[config.mk]
export PLATFORM = ihp-sg13g2
export DESIGN_NAME = ram_line_arbiter
export DESIGN_NICKNAME = d
export VERILOG_FILES = /design/src/rtl/ram_line_arbiter.sv
export SDC_FILE = /design/constraint.sdc
export NUM_CORES = 1
export LEC_CHECK = 0
export BUFFER_PORTS_ARGS = -buffer_cell sg13g2_buf_2
export CELL_PAD_IN_SITES_DETAIL_PLACEMENT = 0
export CELL_PAD_IN_SITES_GLOBAL_PLACEMENT = 1
export CORE_ASPECT_RATIO = 1.2
export CORE_MARGIN = 20
export CORE_UTILIZATION = 30
export DETAILED_ROUTE_END_ITERATION = 12
export GPL_TIMING_DRIVEN = 0
export PLACE_DENSITY_LB_ADDON = 0.1
export SKIP_CTS_REPAIR_TIMING = 1
export SLEW_MARGIN = 20
export SYNTH_ARGS = -nofsm -noshare
export SYNTH_HDL_FRONTEND = slang
export SYNTH_SLANG_ARGS = --single-unit
[constraint.sdc]
create_clock -name clk -period 1 [get_ports clk]
set_input_delay 0.05 -clock clk [delete_from_list [all_inputs] [get_ports clk]]
set_output_delay 0.05 -clock clk [all_outputs]
set_load 0.01 [all_outputs]
[src/rtl/ram_line_arbiter.sv]
// Line-wide RAM arbiter for I-cache read, D-cache read and D-cache write-back.
// One transaction at a time, single-cycle completion pulse, I-side starvation guard and BUSY timeout.
module ram_line_arbiter #(
  parameter int LINE_W       = 128,
  parameter int ADDR_W       = 26,
  parameter int STARVE_LIMIT = 4,
  parameter int TIMEOUT      = 64
) (
  input  logic              clk,
  input  logic              reset,
  input  logic              reqI_cache,
  input  logic [ADDR_W-1:0] reqAddrI_mem,
  input  logic              reqD_cache,
  input  logic [ADDR_W-1:0] reqAddrD_mem,
  input  logic              reqD_cache_write,
  input  logic [ADDR_W-1:0] reqAddrD_write_mem,
  input  logic [LINE_W-1:0] data_from_cache,
  output logic [LINE_W-1:0] data_to_cache,
  output logic              read_ready_for_icache,
  output logic              read_ready_for_dcache,
  output logic              written_data_ack,
  output logic              ram_req,
  output logic              ram_we,
  output logic [ADDR_W-1:0] ram_addr,
  output logic [LINE_W-1:0] ram_wdata,
  input  logic [LINE_W-1:0] ram_rdata,
  input  logic              ram_ack,
  output logic              busy,
  output logic              mem_error
);

  localparam int SW = $clog2(STARVE_LIMIT + 1);
  localparam int TW = $clog2(TIMEOUT + 1);
  localparam logic [SW-1:0] STARVE_MAX   = SW'(STARVE_LIMIT);
  localparam logic [TW-1:0] TIMEOUT_LAST = TW'(TIMEOUT - 1);

  typedef enum logic [1:0] {IDLE = 2'd0, BUSY = 2'd1, RESP = 2'd2} state_t;
  typedef enum logic [1:0] {G_NONE = 2'd0, G_I = 2'd1, G_D = 2'd2, G_W = 2'd3} grant_t;

  state_t            state_r, state_s;
  grant_t            grant_r, grant_s, sel_s;
  logic [SW-1:0]     starve_r, starve_s;
  logic [TW-1:0]     tcnt_r, tcnt_s;
  logic [ADDR_W-1:0] addr_r, addr_s;
  logic [LINE_W-1:0] wdata_r, wdata_s, rdata_r, rdata_s;
  logic              we_r, we_s, req_r, req_s, err_r, err_s, busy_r;
  logic              ack_i_r, ack_i_s, ack_d_r, ack_d_s, ack_w_r, ack_w_s;
  logic              done_s;

  // Grant selection: forced I once the D side has used up its allowance
  always_comb begin
    sel_s = G_NONE;
    if (reqI_cache && (starve_r == STARVE_MAX)) begin
      sel_s = G_I;
    end else if (reqD_cache_write) begin
      sel_s = G_W;
    end else if (reqD_cache) begin
      sel_s = G_D;
    end else if (reqI_cache) begin
      sel_s = G_I;
    end else begin
      sel_s = G_NONE;
    end
  end

  assign done_s = ram_ack || (tcnt_r == TIMEOUT_LAST);

  // State register
  always_ff @(posedge clk or negedge reset) begin
    if (!reset) begin
      state_r <= IDLE;
    end else begin
      state_r <= state_s;
    end
  end

  // Next-state logic
  always_comb begin
    state_s = state_r;
    case (state_r)
      IDLE:    if (sel_s != G_NONE) state_s = BUSY; else state_s = IDLE;
      BUSY:    if (done_s) state_s = RESP; else state_s = BUSY;
      RESP:    state_s = IDLE;
      default: state_s = IDLE;
    endcase
  end

  // Next values of the registered outputs and counters
  always_comb begin
    grant_s  = grant_r;
    addr_s   = addr_r;
    we_s     = we_r;
    wdata_s  = wdata_r;
    rdata_s  = rdata_r;
    req_s    = 1'b0;
    err_s    = err_r;
    starve_s = starve_r;
    tcnt_s   = tcnt_r;
    ack_i_s  = 1'b0;
    ack_d_s  = 1'b0;
    ack_w_s  = 1'b0;
    case (state_r)
      IDLE: begin
        tcnt_s = '0;
        if ((sel_s == G_I) || !reqI_cache) begin
          starve_s = '0;
        end else if ((sel_s != G_NONE) && (starve_r != STARVE_MAX)) begin
          starve_s = starve_r + SW'(1);
        end else begin
          starve_s = starve_r;
        end
        case (sel_s)
          G_W: begin
            grant_s = G_W; req_s = 1'b1; addr_s = reqAddrD_write_mem;
            we_s = 1'b1; wdata_s = data_from_cache;
          end
          G_D: begin
            grant_s = G_D; req_s = 1'b1; addr_s = reqAddrD_mem;
            we_s = 1'b0; wdata_s = '0;
          end
          G_I: begin
            grant_s = G_I; req_s = 1'b1; addr_s = reqAddrI_mem;
            we_s = 1'b0; wdata_s = '0;
          end
          default: grant_s = grant_r;
        endcase
      end
      BUSY: begin
        if (ram_ack) begin
          if (grant_r != G_W) rdata_s = ram_rdata; else rdata_s = rdata_r;
        end else if (tcnt_r == TIMEOUT_LAST) begin
          err_s   = 1'b1;
          rdata_s = '0;
        end else begin
          req_s  = 1'b1;
          tcnt_s = tcnt_r + TW'(1);
        end
        if (done_s) begin
          case (grant_r)
            G_I:     ack_i_s = 1'b1;
            G_D:     ack_d_s = 1'b1;
            G_W:     ack_w_s = 1'b1;
            default: ack_i_s = 1'b0;
          endcase
        end else begin
          ack_i_s = 1'b0;
        end
      end
      RESP:    tcnt_s = '0;
      default: tcnt_s = '0;
    endcase
  end

  // Output and datapath registers
  always_ff @(posedge clk or negedge reset) begin
    if (!reset) begin
      grant_r  <= G_NONE;
      addr_r   <= '0;
      we_r     <= 1'b0;
      wdata_r  <= '0;
      rdata_r  <= '0;
      req_r    <= 1'b0;
      err_r    <= 1'b0;
      starve_r <= '0;
      tcnt_r   <= '0;
      ack_i_r  <= 1'b0;
      ack_d_r  <= 1'b0;
      ack_w_r  <= 1'b0;
      busy_r   <= 1'b0;
    end else begin
      grant_r  <= grant_s;
      addr_r   <= addr_s;
      we_r     <= we_s;
      wdata_r  <= wdata_s;
      rdata_r  <= rdata_s;
      req_r    <= req_s;
      err_r    <= err_s;
      starve_r <= starve_s;
      tcnt_r   <= tcnt_s;
      ack_i_r  <= ack_i_s;
      ack_d_r  <= ack_d_s;
      ack_w_r  <= ack_w_s;
      busy_r   <= (state_s != IDLE);
    end
  end

  assign data_to_cache         = rdata_r;
  assign read_ready_for_icache = ack_i_r;
  assign read_ready_for_dcache = ack_d_r;
  assign written_data_ack      = ack_w_r;
  assign ram_req               = req_r;
  assign ram_we                = we_r;
  assign ram_addr              = addr_r;
  assign ram_wdata             = wdata_r;
  assign busy                  = busy_r;
  assign mem_error             = err_r;

endmodule

# [After elaboration in Yosys (flattened, before gate mapping)]
# Index checks and enable logic that the tools add are counted.
[word_totals] wordCells=83 input_bits=340 regBits=303 output_inout_bits=289
[classes] n_addsub=2 reduce_logical=20 muxes=32 n_bitwise=1 eq_ne=14
[op_table] cell="two-way mux 128 bit" count=3
[op_table] cell="one-hot mux 128 bit (2 select lines)" count=1
[op_table] cell="one-hot mux 26 bit (3 select lines)" count=1
[op_table] cell="two-way mux 7 bit" count=3
[op_table] cell="two-way mux 1 bit" count=14
[op_table] cell="nonzero test 2 bit" count=5
[op_table] cell="equality test 2 bit (second input constant)" count=4
[op_table] cell="two-way mux 2 bit" count=4
[op_table] cell="AND reduction 2 bit" count=4
[op_table] cell="adder 7 x 1 -> 7 bit (second input constant)" count=1
[op_table] cell="equality test 7 x 6 -> 1 bit (second input constant)" count=1
[op_table] cell="equality test 2 x 1 -> 1 bit (second input constant)" count=3
[op_table] cell="two-way mux 3 bit" count=2
[op_table] cell="inequality test 2 bit (second input constant)" count=3
[op_table] cell="one-hot mux 2 bit (3 select lines)" count=1
[op_table] cell="AND reduction 3 bit" count=2
[op_table] cell="one-hot mux 1 bit (2 select lines)" count=2
[op_table] cell="one-hot mux 2 bit (2 select lines)" count=1
[op_table] cell="adder 3 x 1 -> 3 bit (second input constant)" count=1
[op_table] cell="equality test 3 bit (second input constant)" count=1
[op_table] cell="inequality test 3 bit (second input constant)" count=1
[op_table] cell="nonzero test 3 bit" count=1
[op_table] cell="OR reduction 3 bit" count=1
[op_table] cell="logical AND 1 bit" count=2
[op_table] cell="6 further kinds" count=7

# [Longest topological paths before layout]
# Gate-level depths: netlist of run 1.
[depth] word_depth=8 depth_mapped=8 ltp_nobuf=4

# [Worst setup path before layout of run 1]
# No wires, ideal clock.
[synth_timing] path_kind="register -> register" from="register tcnt_r[1]" to="register rdata_r[118] (netlist: data_to_cache[118])" period_less_slack_ns=1.056 stages_incl_launch_ff=8 t_required_ns=0.881 setup_time_ns=0.119 t_arrival_ns=0.937 path_buffers=3 slack_ns=-0.056 cell_sequence="dfrbpq_1 -> nand3_1 -> nor3_2 -> o21ai_1 -> buf_4 -> buf_8 -> buf_8 -> a21o_1"
[synth_via] elab_chain_len=3
[synth_lines] item="start, declared" line="43" rtl="logic [TW-1:0] tcnt_r, tcnt_s;"
[synth_lines] item="start signal, assigned" line="179" rtl="tcnt_r <= tcnt_s;"
[synth_lines] item="equality test 7 x 6 -> 1 bit" line="131" rtl="end else if (tcnt_r == TIMEOUT_LAST) begin"
[synth_lines] item="nonzero test 2 bit (no source line)"
[synth_lines] item="AND reduction 3 bit (no source line)"
[synth_lines] item="end signal, assigned" line="175" rtl="rdata_r <= rdata_s;"
[synth_lines] item="end, declared" line="45" rtl="logic [LINE_W-1:0] wdata_r, wdata_s, rdata_r, rdata_s;"
# Every way passes these cells.
# A chain may end at the register's enable or synchronous reset.

# [Worst setup path in the final report of run 1]
[layout_timing] from="register state_r[1]" to="register wdata_r[124] (netlist: ram_wdata[124])"
[layout_via] elab_chain_len=2
[layout_lines] item="start, declared" line="40" rtl="state_t state_r, state_s;"
[layout_lines] item="start signal, assigned" line="73" rtl="state_r <= state_s;"
[layout_lines] item="zero test 2 bit" line="102" rtl="case (state_r)"
[layout_lines] item="AND reduction 2 bit (no source line)"
[layout_lines] item="end signal, assigned" line="174" rtl="wdata_r <= wdata_s;"
[layout_lines] item="end, declared" line="45"
# Every way passes these cells.

==> impl_metrics.yaml, run 1 <==
clock_tree:
  insertion_delay_ns: 0.28
  tritoncts: "built"
  htreeDepth: 3
  cts-root-buf: "buf_16"
  cts_buffers: 47
  clk_path_buf_depth: 3
  cts_sinks: 302
  clkTransAtPathRegs_ns: 0.02
yosys:
  synth_fp_nets: 1883
  ys.flop_type: "dfrbpq_1"
  synth_area_per_cell_um2: 16.69
  synth_cell_type_count: 27
  synth_area_um2: 25750
  yosysWarnings: 1
  ys_ff_latch: 302
  synthCells: 1543
  synth-seq-area-share: 0.5745
pwr:
  p_leak_nw: 3117
  peakVddDrop_uv: 31620
  power.density_nw_per_um2: 1392
setup_path:
  timing.rr.start: "state_r[1]"
  worstPathRequired_ns: 1.15
  slowest_delay_ns: 0.21
  worst_r2r_path_depth: 10
  arrival_ns: 1.48
  crit_slowest_cell: "dfrbpq_1"
  worstPathMaxFanout: 8
  endpoint_kind: "register"
  critical_path_class: "reg -> reg"
  cp_num_buf_inv: 6
  worstReg2RegEnd: "ram_wdata[124]"
  cpLargestDelayFamily: "buffers and inverters"
  reg2reg_setup_slack_ns: -0.33
  cp-start-kind: "register"
  crit_path_cell_trace: "or2_1, buf_2, nor2_2, buf_8, nand2_2, buf_4, buf_8, buf_4, buf_2, o21ai_1"
cells_and_area:
  drive_above_1_share: 0.3200
  seqCellArea_um2: 14810
  syn_to_final_growth_pct: 54.77
  multi_input_area_um2: 8892
  n_antenna_cell: 0
  fillers: 5077
  final_cell_area_um2: 39860
  finalCoreUtilization: 0.4703
  final_nets: 2989
sta:
  hold_slack_ns: 0.03056
  drv_fanout: 0
  setup_viol: 384
  maxSlewViolCount: 0
  relSlewSlack: 0.8835
  rsz0062_at_grt: "true"
  finalCritPeriodShare: 1.332
  period_needed_ns: 1.332
  setup_slack_ns: -0.3319
  max_freq_ghz: 0.7508
  final-hold-violation-count: 0
  fin_tns_setup_ns: -82.63
  worst_slew_pin_slew_ns: 0.2922
  fin_skew_ns: 0.004768
floorplanning:
  core_um2: 84740
  dieArea_um2: 111000
  tapCellCount: 0
  die_height_um: 360.9
  io_pins: 629
  die_x_um: 307.5
  start_util: 0.3039
  num_rows: 84
global_route:
  grt_pass1_vias: 14900
  grt_max_degree: 9
  overflow: 0
  antenna_found_initial: 0
  grt_pass1_wl_um: 123700
  grt_util_all_layers: 0.1012
placement:
  placedInstanceArea_um2: 32710
  dp_hpwl_um: 73040
  globalplace.congestion: 0.6351
  place.port_buffers: 626
drt:
  wl_per_cell_um: 34.28
  ant_nets: 0
  via_per_inst: 5.591
  drt_wl_total_um: 90830
  dr.pass1.iters: 4
  route.vias.total: 14820
  drc: 0
  drt-initial-drc-count: 604
flow_run:
  drv_cap: 0
run_status:
  status: "finished, violations left"
  violations: "negative setup slack"
worst_hold_path:
  hp-start: "ram_rdata[1]"
  hold_depth: 4
  hold_path_class: "in -> reg"
  worstHoldEndpoint: "data_to_cache[1]"
[metal layers]
layer   routed length (um)  global-route usage
Metal4                1340                   0
Metal2               41210              0.2093
Metal5                   0                   0
Metal3               48280              0.1956
[through the flow]
stage	worst slack [ns]	cells	power, mW
3_5_place_dp	-0.8741	2342	42.86
2_1_floorplan	-0.02810	1543	33.67
4_1_cts	-0.8841	2392	53.91
5_1_grt	-0.4488	2650	58.29
6_report	-0.3319	2650	55.49
3_3_place_gp	-3.454	2169	41.94
[power by group]
part,switching [mW],internal [mW]
clock,3.87,7.13
combinational,10.0,8.80
sequential,2.01,23.7
total,15.9,39.6
[flip-flops by register name, indices dropped and copies added (netlist names)]
signal,flops
data_to_cache,128
ram_wdata,128
ram_addr,26
tcnt_r,7
starve_r,3
grant_r,2
state_r,2
busy,1
mem_error,1
ram_we,1
read_ready_for_dcache,1
read_ready_for_icache,1
written_data_ack,1
[Yosys cell counts (9+ instances only)]
| library cell | n | area share |
|---|---|---|
| buf_4 | 17 | 0.0096 |
| a22oi_1 | 21 | 0.0088 |
| inv_1 | 146 | 0.031 |
| nand3_1 | 147 | 0.052 |
| a21o_1 | 129 | 0.064 |
| nor3_1 | 11 | 0.0039 |
| dfrbpq_1 | 302 | 0.57 |
| nor2_1 | 23 | 0.0065 |
| buf_1 | 58 | 0.016 |
| buf_8 | 9 | 0.0082 |
| o21ai_1 | 157 | 0.055 |
| a21oi_1 | 142 | 0.050 |
| a221oi_1 | 17 | 0.0096 |
| and2_1 | 27 | 0.0095 |
| buf_2 | 45 | 0.016 |
| nand2_1 | 269 | 0.076 |
[cells in the final DEF, fill, tap and decap left out, drive strengths merged]
master       netlist  final
o21ai            157    157
and4               1      1
and2              27     27
dfrbpq           302    302
xor2               1      1
inv              146    147
a22oi             21     21
and3               2      2
nor4               1      1
or2                3      3
a21oi            142    142
dlygate4sd3        0    239
nand2            270    270
nand2b             5      5
buf              129    996
nand3            147    147
nor3              12     12
or4                2      2
a21o             129    129
nor2b              5      5
a221oi            17     17
nor2              23     23
nand4              1      1
[kinds of logic after synthesis]
kind of cell | Yosys count | share of synthesized area
compound gates | 466 | 0.1874
xor+xnor | 1 | 0.0005637
buf+inv | 275 | 0.08089
flops | 302 | 0.5745
simple gates | 499 | 0.1566
[how the worst max path moves through the flow]
stage	from	endpoint	cells after the start
floorplan	tcnt_r[0]	data_to_cache[118]	7
global placement	reset	data_to_cache[84]	1
detailed placement	starve_r[2]	ram_wdata[11]	10
CTS	starve_r[2]	ram_wdata[29]	10
global route	state_r[0]	data_to_cache[108]	9
finish	state_r[1]	ram_wdata[124]	10
[final cells by class]
type,count,area share
multi-input combinational,966,0.2231
clock inverter,1,0.0001821
sequential,302,0.3715
buffer,129,0.03728
clock buffer,49,0.05577
timing repair buffer,1057,0.2922
inverter,146,0.01994
[worst register-to-register path: stages (launching register included)]
cell      delay, ns
dfrbpq_1       0.21
or2_1          0.12
buf_2          0.11
nor2_2         0.07
buf_8          0.10
nand2_2        0.07
buf_4          0.10
buf_8          0.10
buf_4          0.09
buf_2          0.12
o21ai_1        0.10
No activity file was read; power rests on OpenSTA's default activity.
==> run 2: changes to the inputs <==
--- a/config.mk
+++ b/config.mk
@@ -8,13 +8,14 @@
 export BUFFER_PORTS_ARGS = -buffer_cell sg13g2_buf_2
 export CELL_PAD_IN_SITES_DETAIL_PLACEMENT = 0
 export CELL_PAD_IN_SITES_GLOBAL_PLACEMENT = 1
-export CORE_ASPECT_RATIO = 1.2
+export CORE_ASPECT_RATIO = 0.5
 export CORE_MARGIN = 20
 export CORE_UTILIZATION = 30
 export DETAILED_ROUTE_END_ITERATION = 12
 export GPL_TIMING_DRIVEN = 0
 export PLACE_DENSITY_LB_ADDON = 0.1
 export SKIP_CTS_REPAIR_TIMING = 1
+export SKIP_LAST_GASP = 1
 export SLEW_MARGIN = 20
 export SYNTH_ARGS = -nofsm -noshare
 export SYNTH_HDL_FRONTEND = slang
==> impl_metrics.yaml, run 2 (synthesized netlist as in run 1, its figures left out) <==
sta:
  period_needed_ns: 1.265
  drv_fanout: 0
  relSlewSlack: 0.8872
  fin_skew_ns: 0.007812
  rsz0062_at_grt: "true"
  finalCritPeriodShare: 1.265
  max_freq_ghz: 0.7905
  final-hold-violation-count: 0
  setup_slack_ns: -0.2650
  maxSlewViolCount: 0
  worst_slew_pin_slew_ns: 0.2828
  setup_viol: 284
setup_path:
  cpLargestDelayFamily: "buffers and inverters"
  worstPathRequired_ns: 1.16
  slowest_delay_ns: 0.19
  worst_r2r_path_depth: 9
  crit_path_cell_trace: "nand3_1, nor3_2, o21ai_1, buf_4, buf_16, buf_1, buf_8, buf_8, a21o_1"
  timing.rr.start: "tcnt_r[1]"
  endpoint_kind: "register"
  worstReg2RegEnd: "data_to_cache[58]"
  arrival_ns: 1.42
  reg2reg_setup_slack_ns: -0.27
  cp_num_buf_inv: 5
  worstPathMaxFanout: 8
  crit_slowest_cell: "dfrbpq_2"
  critical_path_class: "reg -> reg"
  cp-start-kind: "register"
  cpMostUsedCell: "buf_8"
  crit_start: "tcnt_r[1]"
worst_hold_path:
  hp-start: "ram_ack"
  hold_depth: 3
  worstHoldEndpoint: "tcnt_r[1]"
  hold_path_class: "in -> reg"
pwr:
  p_leak_nw: 3052
  peakVddDrop_uv: 17190
  seq_power_share: 0.436
  switching_power_mw: 16.25
  power_frac_comb: 0.377
  power_frac_clock: 0.188
  power.density_nw_per_um2: 1417
  internal_power_mw: 42.49
  swShare: 0.2767
floorplanning:
  tapCellCount: 0
  num_rows: 54
  die_height_um: 247.2
  die_x_um: 454.3
  io_pins: 629
  core_um2: 84460
  start_util: 0.3049
  dieArea_um2: 112300
cells_and_area:
  mostFrequentLayoutCells: "buf_2 (694), dfrbpq_1 (293), nand2_1 (263)"
  layout_commonest_cell: "buf_2"
  drive_above_1_share: 0.3464
  n_antenna_cell: 0
  stdcell_count: 2627
  final_nets: 2966
  syn_to_final_growth_pct: 61.04
  fillers: 4929
global_route:
  overflow: 0
  grt_pass1_vias: 14470
  antenna_found_initial: 0
  grt_pass1_wl_um: 122900
  grt_max_degree: 9
  grt_util_all_layers: 0.09741
drt:
  dr.pass1.iters: 5
  drc: 0
  drt_wl_total_um: 90170
  wl_per_cell_um: 34.32
  route.vias.total: 14870
  ant_nets: 0
  via_per_inst: 5.662
  drt-initial-drc-count: 907
clock_tree:
  clk_path_buf_depth: 3
  htreeDepth: 3
  cts_sinks: 302
  tritoncts: "built"
  insertion_delay_ns: 0.27
  clkTransAtPathRegs_ns: 0.03
  cts-root-buf: "buf_16"
  cts_buffers: 47
run_status:
  violations: "negative setup slack"
  status: "finished, violations left"
placement:
  dp.cells: 2340
  globalplace.congestion: 0.5461
  dp_hpwl_um: 71200
  place_ws_ns: -0.8952
  place.port_buffers: 626
flow_run:
  drv_cap: 0
-- run 2: stage by stage --
stage / hold WS, ns / TNS [ns] / utilization / total power, mW / cell area (um^2)
3_3_place_gp: 0.2164 / -1083.09 / 0.3725 / 42.00 / 31460
2_1_floorplan: 0.1470 / -2.248 / - / 33.67 / 25780
3_5_place_dp: 0.2185 / -218.88 / 0.3871 / 42.77 / 32700
6_report: 0.009262 / -47.09 / 0.4910 / 58.75 / 41470
4_1_cts: -0.1084 / -183.51 / 0.4136 / 53.90 / 34930
5_1_grt: 0.0001141 / -72.76 / 0.4910 / 61.65 / 41470
-- run 2: power by group through the flow --
stage	clock network [mW]	logic, mW	registers (mW)
floorplan	0	7.26	26.4
global placement	0	16.2	25.8
detailed placement	0	17.1	25.6
CTS	11.2	17.1	25.6
global route	11.7	24.0	26.0
finish	11.0	22.1	25.6
-- run 2: worst max path at each step --
stage                                    end  slack, ns  depth (start not counted)
after CTS                     ram_wdata[123]      -0.92                         10
after detailed placement      ram_wdata[123]      -0.90                         10
final                      data_to_cache[58]      -0.27                          9
after floorplan           data_to_cache[118]      -0.03                          7
after global placement         ram_wdata[65]      -3.60                          1
after global routing       data_to_cache[98]      -0.39                          9
-- run 2: worst reg2reg max path, stage by stage (launching register included) --
cell	delay, ns
dfrbpq_2	0.19
nand3_1	0.15
nor3_2	0.17
o21ai_1	0.09
buf_4	0.11
buf_16	0.09
buf_1	0.09
buf_8	0.09
buf_8	0.08
a21o_1	0.11
-- run 2: area by class of cell --
class | instances | area (um^2) | area share
clock buffers | 49 | 2223 | 0.05360
flip-flops and latches | 302 | 14810 | 0.3571
inverters | 146 | 794.7 | 0.01916
multi-input cells | 966 | 8927 | 0.2153
clock inverters | 1 | 7.258 | 0.0001750
plain buffers | 118 | 2074 | 0.05001
repair buffers | 1045 | 12630 | 0.3046
-- run 2: layer usage --
| metal | wire, um | vias to the layer above | global-route usage |
|---|---|---|---|
| Metal2 | 57050 | 7011 | 0.2801 |
| Metal3 | 31140 | 290 | 0.1264 |
| Metal1 | - | 7573 | - |
| Metal5 | 0 | - | 0 |
| Metal4 | 1982 | 0 | 0 |
==> run 3: changes to the inputs <==
--- a/config.mk
+++ b/config.mk
@@ -13,6 +13,7 @@
 export CORE_UTILIZATION = 30
 export DETAILED_ROUTE_END_ITERATION = 12
 export GPL_TIMING_DRIVEN = 0
+export HOLD_SLACK_MARGIN = 0.1
 export PLACE_DENSITY_LB_ADDON = 0.1
 export SKIP_CTS_REPAIR_TIMING = 1
 export SKIP_LAST_GASP = 1
==> impl_metrics.yaml, run 3 (synthesized netlist as in run 1, its figures left out) <==
cells_and_area:
  finalCoreUtilization: 0.5171
  final_nets: 3101
  mostFrequentLayoutCells: "buf_2 (694), dlygate4sd3_1 (329), dfrbpq_1 (293)"
  syn_to_final_growth_pct: 69.60
  layout_commonest_cell: "buf_2"
  drive_above_1_share: 0.3295
  n_antenna_cell: 0
  stdcell_count: 2762
setup_path:
  arrival_ns: 1.42
  crit_path_cell_trace: "nand3_1, nor3_2, o21ai_1, buf_4, buf_16, buf_1, buf_8, buf_8, a21o_1"
  worstPathRequired_ns: 1.16
  cp_num_buf_inv: 5
  worst_r2r_path_depth: 9
  critical_path_class: "reg -> reg"
  worstPathMaxFanout: 8
  crit_slowest_cell: "dfrbpq_2"
  worstReg2RegEnd: "data_to_cache[58]"
  cp-start-kind: "register"
  slowest_delay_ns: 0.20
  cpLargestDelayFamily: "buffers and inverters"
  reg2reg_setup_slack_ns: -0.27
  crit_start: "tcnt_r[1]"
  timing.rr.start: "tcnt_r[1]"
  endpoint_kind: "register"
  cpMostUsedCell: "buf_8"
drt:
  drt-initial-drc-count: 978
  wl_metal2_um: 57540
  metal4_length_um: 2730
  wl_per_cell_um: 33.24
  dr.pass1.iters: 4
  via_per_inst: 5.618
  ant_nets: 0
  drc: 0
  route.vias.total: 15520
  drt_wl_total_um: 91810
  wl_metal3_um: 31530
placement:
  place_ws_ns: -0.8952
  dp.cells: 2340
  dp_hpwl_um: 71200
  place.port_buffers: 626
  globalplace.congestion: 0.5461
clock_tree:
  cts_sinks: 302
  cts_buffers: 47
  insertion_delay_ns: 0.27
  cts-root-buf: "buf_16"
  clk_path_buf_depth: 3
  clkTransAtPathRegs_ns: 0.03
  tritoncts: "built"
  htreeDepth: 3
sta:
  final-hold-violation-count: 0
  setup_slack_ns: -0.2652
  relSlewSlack: 0.8841
  fin_skew_ns: 0.008238
  fin_tns_setup_ns: -47.18
  finalCritPeriodShare: 1.265
  drv_fanout: 0
  rsz0062_at_grt: "true"
  maxSlewViolCount: 0
  period_needed_ns: 1.265
  max_freq_ghz: 0.7904
  worst_slew_pin_slew_ns: 0.2906
  setup_viol: 284
worst_hold_path:
  hp-start: "reqAddrI_mem[8]"
  hold_depth: 4
  worstHoldEndpoint: "ram_addr[8]"
  hold_path_class: "in -> reg"
global_route:
  grt_pass1_wl_um: 122900
  grt_max_degree: 9
  grt_util_all_layers: 0.09741
  overflow: 0
  grt_pass1_vias: 14470
  antenna_found_initial: 0
pwr:
  power.density_nw_per_um2: 1353
  p_leak_nw: 2967
  design_power_total_mw: 59.11
  peakVddDrop_uv: 18110
floorplanning:
  start_util: 0.3049
  die_height_um: 247.2
  core_um2: 84460
  die_x_um: 454.3
  dieArea_um2: 112300
  io_pins: 629
  tapCellCount: 0
  num_rows: 54
run_status:
  status: "finished, violations left"
  violations: "negative setup slack"
flow_run:
  drv_cap: 0
==> run 3: per-layer routing <==
layer | vias to the layer above | share of wire | track usage
Metal1 | 7850 | - | -
Metal2 | 7306 | 0.63 | 0.2801
Metal3 | 362 | 0.34 | 0.1264
Metal4 | 0 | 0.030 | 0
Metal5 | - | 0 | 0
==> run 3: layout make-up <==
class                           instances  area (um^2)
Inverter                              146        794.7
Fill cell                            4767        40780
Timing Repair Buffer                 1180        14840
Clock buffer                           49         2223
Clock inverter                          1        7.258
Buffer                                118         2074
Sequential cell                       302        14810
Multi-Input combinational cell        966         8927
==> run 3: worst max path at each step <==
stage	endpoint	slack, ns	cells after the start
6_report	data_to_cache[58]	-0.27	9
5_1_grt	data_to_cache[98]	-0.39	9
4_1_cts	ram_wdata[123]	-0.92	10
3_5_place_dp	ram_wdata[123]	-0.90	10
3_3_place_gp	ram_wdata[65]	-3.60	1
2_1_floorplan	data_to_cache[118]	-0.03	7
==> run 3: power breakdown <==
group          total, mW  switching [mW]  internal (mW)
clock               11.0            3.91           7.14
combinational       22.5            10.5           12.0
sequential          25.6            1.92           23.7
==> run 3: worst reg2reg max path, stage delays in order (launching register included) <==
cell	delay (ns)
dfrbpq_2	0.20
nand3_1	0.15
nor3_2	0.17
o21ai_1	0.09
buf_4	0.11
buf_16	0.09
buf_1	0.09
buf_8	0.09
buf_8	0.08
a21o_1	0.11
==> run 3: through the flow <==
stage	hold WS (ns)	area, um^2
finish	0.1043	43670
global route	0.1069	43670
CTS	-0.1084	34930
detailed placement	0.2185	32700
global placement	0.2164	31460
floorplan	0.1470	25780
